### config.mk
export PLATFORM = ihp-sg13g2
export DESIGN_NAME = serial_adder_ctrl
export DESIGN_NICKNAME = d
export VERILOG_FILES = /design/src/rtl/serial_adder_pkg.sv /design/src/rtl/full_adder_1bit.sv /design/src/rtl/serial_adder_ctrl.sv
export SDC_FILE = /design/constraint.sdc
export NUM_CORES = 1
export LEC_CHECK = 0
export BUFFER_PORTS_ARGS = -buffer_cell sg13g2_buf_2
export CAP_MARGIN = 20
export CORE_MARGIN = 20
export CORE_UTILIZATION = 25
export DETAILED_ROUTE_END_ITERATION = 12
export HOLD_SLACK_MARGIN = 0.15
export PLACE_DENSITY_LB_ADDON = 0.15
export SLEW_MARGIN = 20
export SYNTH_ARGS = -nofsm -noshare
export SYNTH_HDL_FRONTEND = slang
export SYNTH_HIERARCHICAL = 1
export SYNTH_SLANG_ARGS = --single-unit
### constraint.sdc
create_clock -name clock -period 1.1 [get_ports clock]
set_input_delay 0.275 -clock clock [delete_from_list [all_inputs] [get_ports clock]]
set_output_delay 0.275 -clock clock [all_outputs]
set_load 0.02 [all_outputs]
### src/rtl/serial_adder_pkg.sv
// Shared types and constants for the bit-serial adder controller.
package serial_adder_pkg;

  // Controller states: waiting for a request, shifting bits, result pulse.
  typedef enum logic [1:0] {
    IDLE = 2'd0,
    RUN  = 2'd1,
    DONE = 2'd2
  } state_t;

  // Operand/result width used when the instantiating code does not override it.
  localparam int DEFAULT_WIDTH = 8;

endpackage

### src/rtl/full_adder_1bit.sv
// Purely combinational 1-bit full adder, the only arithmetic element of the
// serial adder datapath.
module full_adder_1bit (
  input  logic A,
  input  logic B,
  input  logic carry_in,
  output logic S,
  output logic carry_out
);

  assign S         = A ^ B ^ carry_in;
  assign carry_out = (A & B) | (carry_in & (A ^ B));

endmodule

### src/rtl/serial_adder_ctrl.sv
// Bit-serial adder controller: computes {cout,sum} = a + b + cin one bit per
// clock, LSB first, by sequencing a single full_adder_1bit.
// Optional feature macro: SERIAL_ADDER_SUB_EN adds a 'sub' port selecting a - b.
//
// Handshake: a request is accepted on a rising edge where start=1 and
// ready=1; a, b, cin (and sub) are sampled at that edge. start while ready=0
// is ignored and never queued. done pulses for one cycle when sum/cout update.
module serial_adder_ctrl
  import serial_adder_pkg::*;
#(
  parameter int WIDTH = DEFAULT_WIDTH
) (
  input  logic             clock,
  input  logic             reset,
  input  logic             start,
  input  logic [WIDTH-1:0] a,
  input  logic [WIDTH-1:0] b,
  input  logic             cin,
`ifdef SERIAL_ADDER_SUB_EN
  input  logic             sub,
`endif
  output logic             ready,
  output logic             busy,
  output logic             done,
  output logic [WIDTH-1:0] sum,
  output logic             cout,
  output logic [1:0]       fsm_state
);

  localparam int CW = $clog2(WIDTH + 1);
  localparam logic [CW-1:0] LAST_BIT = CW'(WIDTH - 1);

  state_t           state;
  state_t           state_next;
  logic [WIDTH-1:0] a_sr;
  logic [WIDTH-1:0] b_sr;
  logic [WIDTH-1:0] psum;
  logic [WIDTH-1:0] psum_next;
  logic [CW-1:0]    cnt;
  logic             carry;
  logic             fa_s;
  logic             fa_co;
  logic             last_bit;
  logic [WIDTH-1:0] b_load;
  logic             carry_load;

  full_adder_1bit u_fa (
    .A         (a_sr[0]),
    .B         (b_sr[0]),
    .carry_in  (carry),
    .S         (fa_s),
    .carry_out (fa_co)
  );

  assign last_bit  = (cnt == LAST_BIT);
  assign fsm_state = state;

  // Operand B / carry values captured at acceptance; subtraction is a + ~b + 1.
  always_comb begin
`ifdef SERIAL_ADDER_SUB_EN
    b_load     = sub ? ~b : b;
    carry_load = sub ? 1'b1 : cin;
`else
    b_load     = b;
    carry_load = cin;
`endif
  end

  // Partial sum shifted right with the new sum bit entering at the MSB.
  always_comb begin
    psum_next            = psum >> 1;
    psum_next[WIDTH-1]   = fa_s;
  end

  // State register.
  always_ff @(posedge clock or posedge reset) begin
    if (reset) state <= IDLE;
    else       state <= state_next;
  end

  // Next-state logic: one RUN cycle per bit, then a single DONE cycle.
  always_comb begin
    state_next = state;
    case (state)
      IDLE:    if (start) state_next = RUN;
      RUN:     if (last_bit) state_next = DONE;
      DONE:    state_next = IDLE;
      default: state_next = IDLE;
    endcase
  end

  // Output decode from the state register.
  always_comb begin
    ready = 1'b0;
    busy  = 1'b0;
    done  = 1'b0;
    case (state)
      IDLE:    ready = 1'b1;
      RUN:     busy  = 1'b1;
      DONE:    done  = 1'b1;
      default: ready = 1'b0;
    endcase
  end

  // Datapath: latch on accept, shift/accumulate in RUN, publish on last bit.
  always_ff @(posedge clock or posedge reset) begin
    if (reset) begin
      a_sr  <= '0;
      b_sr  <= '0;
      psum  <= '0;
      cnt   <= '0;
      carry <= 1'b0;
      sum   <= '0;
      cout  <= 1'b0;
    end else begin
      case (state)
        IDLE: begin
          if (start) begin
            a_sr  <= a;
            b_sr  <= b_load;
            carry <= carry_load;
            cnt   <= '0;
          end
        end
        RUN: begin
          a_sr  <= a_sr >> 1;
          b_sr  <= b_sr >> 1;
          carry <= fa_co;
          cnt   <= cnt + 1'b1;
          psum  <= psum_next;
          if (last_bit) begin
            sum  <= psum_next;
            cout <= fa_co;
          end
        end
        default: begin
        end
      endcase
    end
  end

endmodule

==> results of run 1 <==
==> cells by family (layout without fill, tap and decap cells) <==
logic type / Yosys count / in the layout
buffers and inverters: 13 / 73
flip-flops: 39 / 39
AND/OR/NAND/NOR: 17 / 17
XOR/XNOR: 2 / 2
multiplexers: 48 / 48
AO/OA/AOI/OAI: 11 / 11
==> power breakdown <==
part,switching [uW],total (uW),internal [uW]
combinational,693,1800,1110
sequential,247,3090,2840
clock,311,613,302
total,1250,5510,4250
==> routing by layer <==
layer,part of all wire,track usage
Metal5,0,0
Metal3,0.45,0.0533
Metal2,0.55,0.0833
Metal4,0.0043,0
==> cell usage after synthesis <==
master,instances
buf_8,4
nand2b_2,1
nor3_1,1
a21oi_1,5
o21ai_1,5
nand3_1,3
nand2_1,3
mux2_1,48
xnor2_1,2
dfrbpq_1,39
nor2_2,1
a21o_1,1
inv_1,8
inv_4,1
or2_1,2
nor2_1,4
nor3_2,1
nor2b_1,1
==> through the flow <==
step                      setup slack [ns]  total power (uW)  setup TNS (ns)  cell area [um2]
after global routing              -0.00153              5820        -0.00153             3790
after detailed placement            0.0533              4890               0             3600
final                               0.0657              5510               0             3790
after global placement              0.0771              4870               0             3600
after floorplan                     0.0834              4450               0             3220
after CTS                           0.0160              5550               0             3760
==> critical path: stages, from the launching register on <==
cell	delay (ns)
dfrbpq_1	0.19
nand2b_2	0.12
buf_8	0.09
inv_4	0.05
buf_8	0.08
==> flip-flops by register name, summed over array words and instances (netlist names) <==
signal / count
cnt: 4
fsm_state: 2
sum: 8
psum: 7
b_sr: 8
a_sr: 8
cout: 1
carry: 1
==> repair_timing <==
| item | 4_1_cts | 5_1_grt |
|---|---|---|
| gates cloned | 0 | 0 |
| gates resized for setup | 3 | 2 |
| setup buffers | 0 | 3 |
| hold buffers | 0 | 0 |
| endpoints found under the setup margin | 2 | 2 |
==> worst paths after layout <==
kind / start / end / slack (ns) / depth (start not counted)
worst min register to register: a_sr[7]$_DFFE_PP0P_ / a_sr[7]$_DFFE_PP0P_ / 0.31 / 2
worst max-delay path: fsm_state[1]$_DFFE_PP0P_ / busy / 0.07 / 4
max in group asynchronous: reset / a_sr[4]$_DFFE_PP0P_ / 0.49 / 3
worst min-delay path: b[7] / b_sr[7]$_DFFE_PP0P_ / 0.22 / 3
min in group asynchronous: reset / a_sr[5]$_DFFE_PP0P_ / 0.30 / 2
worst max register to register: fsm_state[0]$_DFFE_PP0P_ / a_sr[6]$_DFFE_PP0P_ / 0.10 / 5
==> layout make-up <==
class                   instances  area [um2]
fillers                       828        8630
flip-flops and latches         39        1910
multi-input cells              78        1160
repair buffers                 54         524
clock buffers                   9         131
inverters                       9        56.2
clock inverters                 1        5.44
==> layout by cell type, fill, tap and decap left out, types with 2 or more instances in the layout <==
cell	instances
buf_1	14
nor2_1	3
buf_8	3
xnor2_1	2
dfrbpq_1	38
inv_1	8
buf_2	34
or2_1	2
a21oi_1	5
nor2_2	2
nand2_1	3
mux2_1	48
o21ai_1	5
buf_4	12
nand3_1	3
==> results.yml, run 1 <==
outcome:
  outcome: "complete, no violations"
floorplanning:
  rows: 29
  top_level_ports: 34
  core_area_um2: 12400
  die_x_um: 153
  well_tap_count: 0
  die_area_um2: 23600
  die_h_um: 153
  initial_core_util: 0.259
grt:
  grt-ovfl-total: 0
  grt_pass1_wl_um: 8280
  grt_max_degree: 9
  antenna_found_initial: 0
  track_usage: 0.0333
  first_global_vias: 1227
drt:
  route.metal4.wl_um: 23
  via_count: 1092
  wl_per_cell_um: 28.4
  wl_metal3_um: 2400
  drc_errors: 0
  drtAntennaViolNets: 0
  viasPerCell: 5.75
  wirelength_um: 5390
  firstDrtPassIters: 4
  drt_iter0_markers: 29
  wl_metal2_um: 2960
yosys:
  ys_seq_elements: 39
  synth-simple-area-share: 0.0485
  synth-xor-area-share: 0.00902
  syn_area_per_cell_um2: 24.8
  synthCells: 130
  yosysSeqAreaShare: 0.594
  synth_top_area_frac: 0.594
  synth_top_area_cell: "dfrbpq_1"
  synth_comb_area_leader: "multiplexers"
  synthTopCellsByArea: "dfrbpq_1 59%, mux2_1 27%, buf_8 2.9%"
  syn_area_um2: 3220
  synth_warnings: 4
  synth.net_count: 150
  synth_mux_area_frac: 0.271
  synth-compound-area-share: 0.0321
  synth_cell_types: 18
power_and_ir_drop:
  p_per_area_nw_per_um2: 1450
  p_leak_uw: 0.559
  peakVddDrop_mv: 7.08
place:
  port-buffer-count: 33
  gp_routability_congestion: 0.483
  placed_cells: 177
  dp_hpwl_um: 4170
sta:
  slew_violations: 0
  max_freq_ghz: 0.967
  finalSetupViolations: 0
  hold_ws_ns: 0.223
  min_period_ns: 1.03
  hold_viol: 0
  relSlewSlack: 0.906
  clock_skew_ns: 0.00621
  drv_fanout: 0
  tightest_slew_ns: 0.237
  post-route-period-util: 0.940
critical_path:
  critPathKind: "reg -> out"
  required_ns: 0.82
  cp.arrival_ns: 0.76
  end_kind: "output port"
  crit_fanout: 7
  start_kind: "register"
cells_and_area:
  fin_nets: 211
  instances_no_fill: 190
  drive_gt1_frac: 0.295
  final_core_util: 0.305
  area_growth_pct: 17.8
  diodes: 0
hold_path:
  hold_path.class: "in -> reg"
clocking:
  numCtsBuffers: 9
  cts_root_buffer: "buf_4"
  cts_tree: "done"
  clock_sinks: 39
  clk_transition_reported_paths_ns: 0.04
  htree_num_levels: 3
  clk_path_buf_depth: 2
  insertion_delay_ns: 0.23
run:
  drv_cap: 0
Note: power is estimated with default switching activity, not from simulation.
==> run 2, diff against run 1 <==
--- a/config.mk
+++ b/config.mk
@@ -5,10 +5,11 @@
 export SDC_FILE = /design/constraint.sdc
 export NUM_CORES = 1
 export LEC_CHECK = 0
+export ABC_AREA = 1
 export BUFFER_PORTS_ARGS = -buffer_cell sg13g2_buf_2
 export CAP_MARGIN = 20
 export CORE_MARGIN = 20
-export CORE_UTILIZATION = 25
+export CORE_UTILIZATION = 35
 export DETAILED_ROUTE_END_ITERATION = 12
 export HOLD_SLACK_MARGIN = 0.15
 export PLACE_DENSITY_LB_ADDON = 0.15
==> constraint.sdc (replaced) <==
create_clock -name clock -period 1.2 [get_ports clock]
set_input_delay 0.3 -clock clock [delete_from_list [all_inputs] [get_ports clock]]
set_output_delay 0.3 -clock clock [all_outputs]
set_load 0.02 [all_outputs]
==> run 2 against run 1 <==
Global-route usage increased by 1.0 points. Flip-flop and latch count unchanged. Highest routed layer unchanged. Worst setup slack improved by 0.099 ns. Area after synthesis increased by 7.3%. Register-to-register slack improved by 0.06 ns. Final cell count increased by 46%. Critical path depth increased by 4. Combinational power decreased by 13%. Critical endpoint is now b_sr[3]$_DFFE_PP0P_. Die area decreased by 18%. Hold slack improved by 0.034 ns. Clock power decreased by 8.3%.
==> results.yml, run 2 <==
floorplanning:
  top_level_ports: 34
  core_area_um2: 9340
  initial_core_util: 0.370
  die_x_um: 139
  rows: 25
  die_h_um: 139
  well_tap_count: 0
  die_area_um2: 19400
critical_path:
  required_ns: 1.31
  cp_common_cell: "nand2_1"
  path_delay_family: "buffers and inverters"
  critPathKind: "reg -> reg"
  start_kind: "register"
  crit_chain: "inv_4 -> nand2_2 -> buf_1 -> buf_1 -> nand2_1 -> o21ai_1 -> nand2_1 -> nand2_1"
  crit_slowest_cell: "dfrbpq_1"
  crit_fanout: 7
  cp.arrival_ns: 1.15
  cp_num_buf_inv: 3
  worst_path_largest_cell_delay_ns: 0.25
  end_kind: "register"
cells_and_area:
  fin_nets: 298
  layout_common_cells: "78 x nand2_1, 39 x dfrbpq_1, 34 x buf_2"
  final_common_cell: "nand2_1"
  area_growth_pct: 15.4
  instances_no_fill: 277
  top_regs: "a_sr: 8 flops, b_sr: 8 flops, sum: 8 flops"
  drive_gt1_frac: 0.231
  diodes: 0
grt:
  track_usage: 0.0436
  grt_pass1_wl_um: 9220
  first_global_vias: 1559
  grt_max_degree: 9
  antenna_found_initial: 0
  grt-ovfl-total: 0
clocking:
  clk_transition_reported_paths_ns: 0.04
  htree_num_levels: 3
  cts_resized: 0
  cts_tree: "done"
  clk_path_buf_depth: 2
  cts_root_buffer: "buf_4"
  clock_sinks: 39
  numCtsBuffers: 9
  insertion_delay_ns: 0.22
drt:
  drtAntennaViolNets: 0
  wirelength_um: 5780
  viasPerCell: 5.16
  drc_errors: 0
  via_count: 1428
  drt_iter0_markers: 77
  wl_per_cell_um: 20.9
  route.metal4.wl_um: 7
  wl_metal2_um: 3140
  firstDrtPassIters: 4
  wl_metal3_um: 2630
yosys:
  post-synth-top-count-cell: "nand2_1"
  yosysSeqAreaShare: 0.553
  synth_warnings: 4
  synth.net_count: 238
  synthTopCellsByArea: "dfrbpq_1 55%, nand2_1 16%, o21ai_1 5.5%"
  synth_top_area_frac: 0.553
  ys_seq_elements: 39
  syn_area_per_cell_um2: 15.8
  synth_common_cells: "78 x nand2_1, 39 x dfrbpq_1, 25 x inv_1"
  syn_area_um2: 3450
  synthCells: 218
  ys.flop_type: "dfrbpq_1"
  synth_cell_types: 17
  synth_top_area_cell: "dfrbpq_1"
place:
  dp_hpwl_um: 4400
  port-buffer-count: 33
  gp_routability_congestion: 0.483
  placed_cells: 265
sta:
  rsz0062_at_grt: "no"
  max_freq_ghz: 0.966
  setup_tns_ns: 0
  finalSetupViolations: 0
  min_period_ns: 1.04
  clock_skew_ns: 0.00528
  slew_violations: 0
  tightest_slew_ns: 0.245
  post-route-period-util: 0.863
  drv_fanout: 0
  relSlewSlack: 0.902
  hold_viol: 0
run:
  drv_cap: 0
power_and_ir_drop:
  peakVddDrop_mv: 10.7
  p_leak_uw: 0.348
  p_per_area_nw_per_um2: 1240
outcome:
  outcome: "complete, no violations"
hold_path:
  hold_path.class: "in -> reg"
==> run 2: cell types whose count changed after synthesis, sizes merged, moves of 5 or more <==
cell	change
nand2	+86
mux2	-41
inv	+20
o21ai	+16
nand3	+11
buf	+5
==> run 2: through the flow <==
stage	cell area [um2]	util	worst slack (ns)	power, uW	hold slack [ns]
after floorplan	3450	-	0.0135	4000	0.262
after global placement	3840	0.411	0.128	4410	0.274
after detailed placement	3840	0.411	0.147	4410	0.279
after CTS	3970	0.425	0.0563	4980	0.250
after global routing	3990	0.427	0.0569	5280	0.246
final	3990	0.427	0.164	4930	0.257
==> run 2: worst register-to-register path: cells and delay by family, from the launching register on <==
family	cells	stage delay [ns]
buffers and inverters	3	0.38
AOI/OAI and AO/OA	1	0.06
DFF	1	0.25
and+or+nand+nor	4	0.23
==> run 2: report_power, final <==
group / switching [uW] / internal, uW
Sequential: 228 / 2580
Clock: 285 / 277
Combinational: 891 / 672
Total: 1400 / 3530
==> run 2: layout make-up <==
cell class	instances	area (um2)
Timing Repair Buffer	58	539
Sequential cell	39	1910
Multi-Input combinational cell	141	1230
Fill cell	614	5360
Clock inverter	1	5.44
Inverter	29	172
Clock buffer	9	131
==> run 2: logic make-up (layout without fill, tap and decap cells) <==
family                 count (synthesis)  in the layout  share of synthesized area
AO/OA/AOI/OAI                         24             24                     0.0646
XOR/XNOR                               1              1                    0.00420
buffers and inverters                 38             97                     0.0909
flip-flops                            39             39                      0.553
multiplexers                           7              7                     0.0368
AND/OR/NAND/NOR                      109            109                      0.251
==> run 2: timing repair <==
action	in CTS	in global routing
endpoints found under the setup margin	0	1
hold buffers	0	0
setup buffers	0	2
==> run 2: metal layers <==
| layer | up-vias | track usage | part of all wire |
|---|---|---|---|
| Metal1 | 824 | - | - |
| Metal2 | 602 | 0.107 | 0.54 |
| Metal3 | 2 | 0.0717 | 0.45 |
| Metal4 | 0 | 0 | 0.0012 |
| Metal5 | - | 0 | 0 |
==> run 2: worst paths after layout <==
kind / from / endpoint / slack, ns / cells after the start
max: fsm_state[1]$_DFFE_PP0P_ / b_sr[3]$_DFFE_PP0P_ / 0.16 / 8
min: b[7] / b_sr[7]$_DFFE_PP0P_ / 0.26 / 3
max reg2reg: fsm_state[1]$_DFFE_PP0P_ / b_sr[3]$_DFFE_PP0P_ / 0.16 / 8
min reg2reg: sum[0]$_DFFE_PP0P_ / sum[0]$_DFFE_PP0P_ / 0.29 / 2
max in group asynchronous: reset / b_sr[6]$_DFFE_PP0P_ / 0.53 / 4
min in group asynchronous: reset / psum[6]$_DFFE_PP0P_ / 0.43 / 2
==> run 3, diff against run 2 <==
--- a/config.mk
+++ b/config.mk
@@ -12,7 +12,7 @@
 export CORE_UTILIZATION = 35
 export DETAILED_ROUTE_END_ITERATION = 12
 export HOLD_SLACK_MARGIN = 0.15
-export PLACE_DENSITY_LB_ADDON = 0.15
+export PLACE_DENSITY = 0.65
 export SLEW_MARGIN = 20
 export SYNTH_ARGS = -nofsm -noshare
 export SYNTH_HDL_FRONTEND = slang
==> run 3 against run 2 <==
Register-to-register slack better by 0.06 ns. Combinational power about the same. Clock skew shrank 0.0019 ns.
==> results.yml, run 3 (synthesized netlist as in run 2, its figures left out) <==
clocking:
  cts_tree: "done"
  clk_path_buf_depth: 2
  htree_num_levels: 3
  insertion_delay_ns: 0.22
  clock_sinks: 39
  clk_transition_reported_paths_ns: 0.04
  numCtsBuffers: 9
  cts_root_buffer: "buf_4"
  hold_buffers: 0
cells_and_area:
  final_common_cell: "nand2_1"
  final_core_util: 0.427
  diodes: 0
  layout_common_cells: "78 x nand2_1, 37 x dfrbpq_1, 35 x buf_2"
  area_growth_pct: 15.4
  drive_gt1_frac: 0.257
  fin_nets: 293
  top_regs: "a_sr: 8 flops, b_sr: 8 flops, sum: 8 flops"
hold_path:
  whs_path_depth: 3
  hold_path.class: "in -> reg"
place:
  port-buffer-count: 33
  gp_routability_congestion: 0.488
  preCtsSetupSlack_ns: 0.171
  dp_hpwl_um: 4490
drt:
  wl_per_cell_um: 21.1
  drc_errors: 0
  drt_iter0_markers: 89
  drtAntennaViolNets: 0
  wirelength_um: 5750
  firstDrtPassIters: 4
  via_count: 1480
  viasPerCell: 5.44
floorplanning:
  die_h_um: 139
  initial_core_util: 0.370
  well_tap_count: 0
  die_area_um2: 19400
  top_level_ports: 34
  core_area_um2: 9340
  die_x_um: 139
  rows: 25
critical_path:
  required_ns: 0.90
  cp_num_buf_inv: 4
  end_kind: "output port"
  path_delay_family: "buffers and inverters"
  cp.arrival_ns: 0.83
  crit_fanout: 8
  path_depth: 5
  reg2regPathDepth: 6
  crit_chain: "inv_4 -> nand2_2 -> inv_4 -> buf_2 -> buf_2"
  start_kind: "register"
  worst_path_largest_cell_delay_ns: 0.21
  critPathKind: "reg -> out"
  crit_slowest_cell: "dfrbpq_2"
sta:
  timing.final.ws_setup_ns: 0.0686
  clock_skew_ns: 0.00337
  max_freq_ghz: 0.884
  min_period_ns: 1.13
  hold_viol: 0
  relSlewSlack: 0.914
  finalSetupViolations: 0
  tightest_slew_ns: 0.217
  rsz0062_at_grt: "no"
  slew_violations: 0
  post-route-period-util: 0.943
  setup_tns_ns: 0
  drv_fanout: 0
grt:
  grt_max_degree: 9
  grt-ovfl-total: 0
  grt_pass1_wl_um: 9630
  antenna_found_initial: 0
  track_usage: 0.0444
  first_global_vias: 1519
power_and_ir_drop:
  p_per_area_nw_per_um2: 1230
  p_leak_uw: 0.357
  peakVddDrop_mv: 8.22
outcome:
  outcome: "complete, no violations"
run:
  drv_cap: 0
[run 3: cell types whose count changed in the layout (fill, tap and decap cells not counted), sizes merged]
cell  delta
buf      -5
[run 3: cell type report]
cell class / count / area (um2)
clock buffer: 9 / 131
sequential: 39 / 1910
fill: 573 / 5360
timing repair buffer: 53 / 535
inverter: 29 / 172
multi-input combinational: 141 / 1230
clock inverter: 1 / 5.44
[run 3: metal layers]
metal / up-vias / track usage / routed length, um
Metal5: - / 0 / 2
Metal4: 2 / 0 / 126
Metal3: 26 / 0.0645 / 2440
Metal2: 635 / 0.120 / 3180
Metal1: 817 / - / -
[run 3: report_power, final]
group          internal, uW  switching (uW)  total (uW)
logic                   651             882        1530
clock network           277             280         557
registers              2580             229        2810
[run 3: what timing repair did]
action | in CTS | in global routing
setup endpoints to repair | 0 | 1
setup buffers | 0 | 0
resized for setup | 0 | 2
[run 3: final timing paths]
kind                                     startpoint             endpoint  slack (ns)
max                        fsm_state[1]$_DFFE_PP0P_                 busy        0.07
min                                            b[7]  b_sr[7]$_DFFE_PP0P_        0.26
max reg2reg                      cnt[0]$_DFFE_PP0P_   sum[7]$_DFFE_PP0P_        0.22
min reg2reg                      cnt[2]$_DFFE_PP0P_   cnt[2]$_DFFE_PP0P_        0.29
max in group asynchronous                     reset  a_sr[2]$_DFFE_PP0P_        0.52
min in group asynchronous                     reset   sum[4]$_DFFE_PP0P_        0.46
[run 3: worst min-delay path: stages]
cell	delay (ns)
buf_2	0.06
nand3_1	0.04
o21ai_1	0.05
[run 3: through the flow]
step | total power [uW] | instance area [um2] | std cells | hold WS [ns]
final | 4900 | 3990 | 272 | 0.262
after CTS | 4960 | 3980 | 272 | 0.261
after global placement | 4360 | 3850 | 262 | 0.278
after detailed placement | 4390 | 3850 | 262 | 0.276
after global routing | 5240 | 3990 | 272 | 0.257
after floorplan | 4000 | 3450 | 218 | 0.262
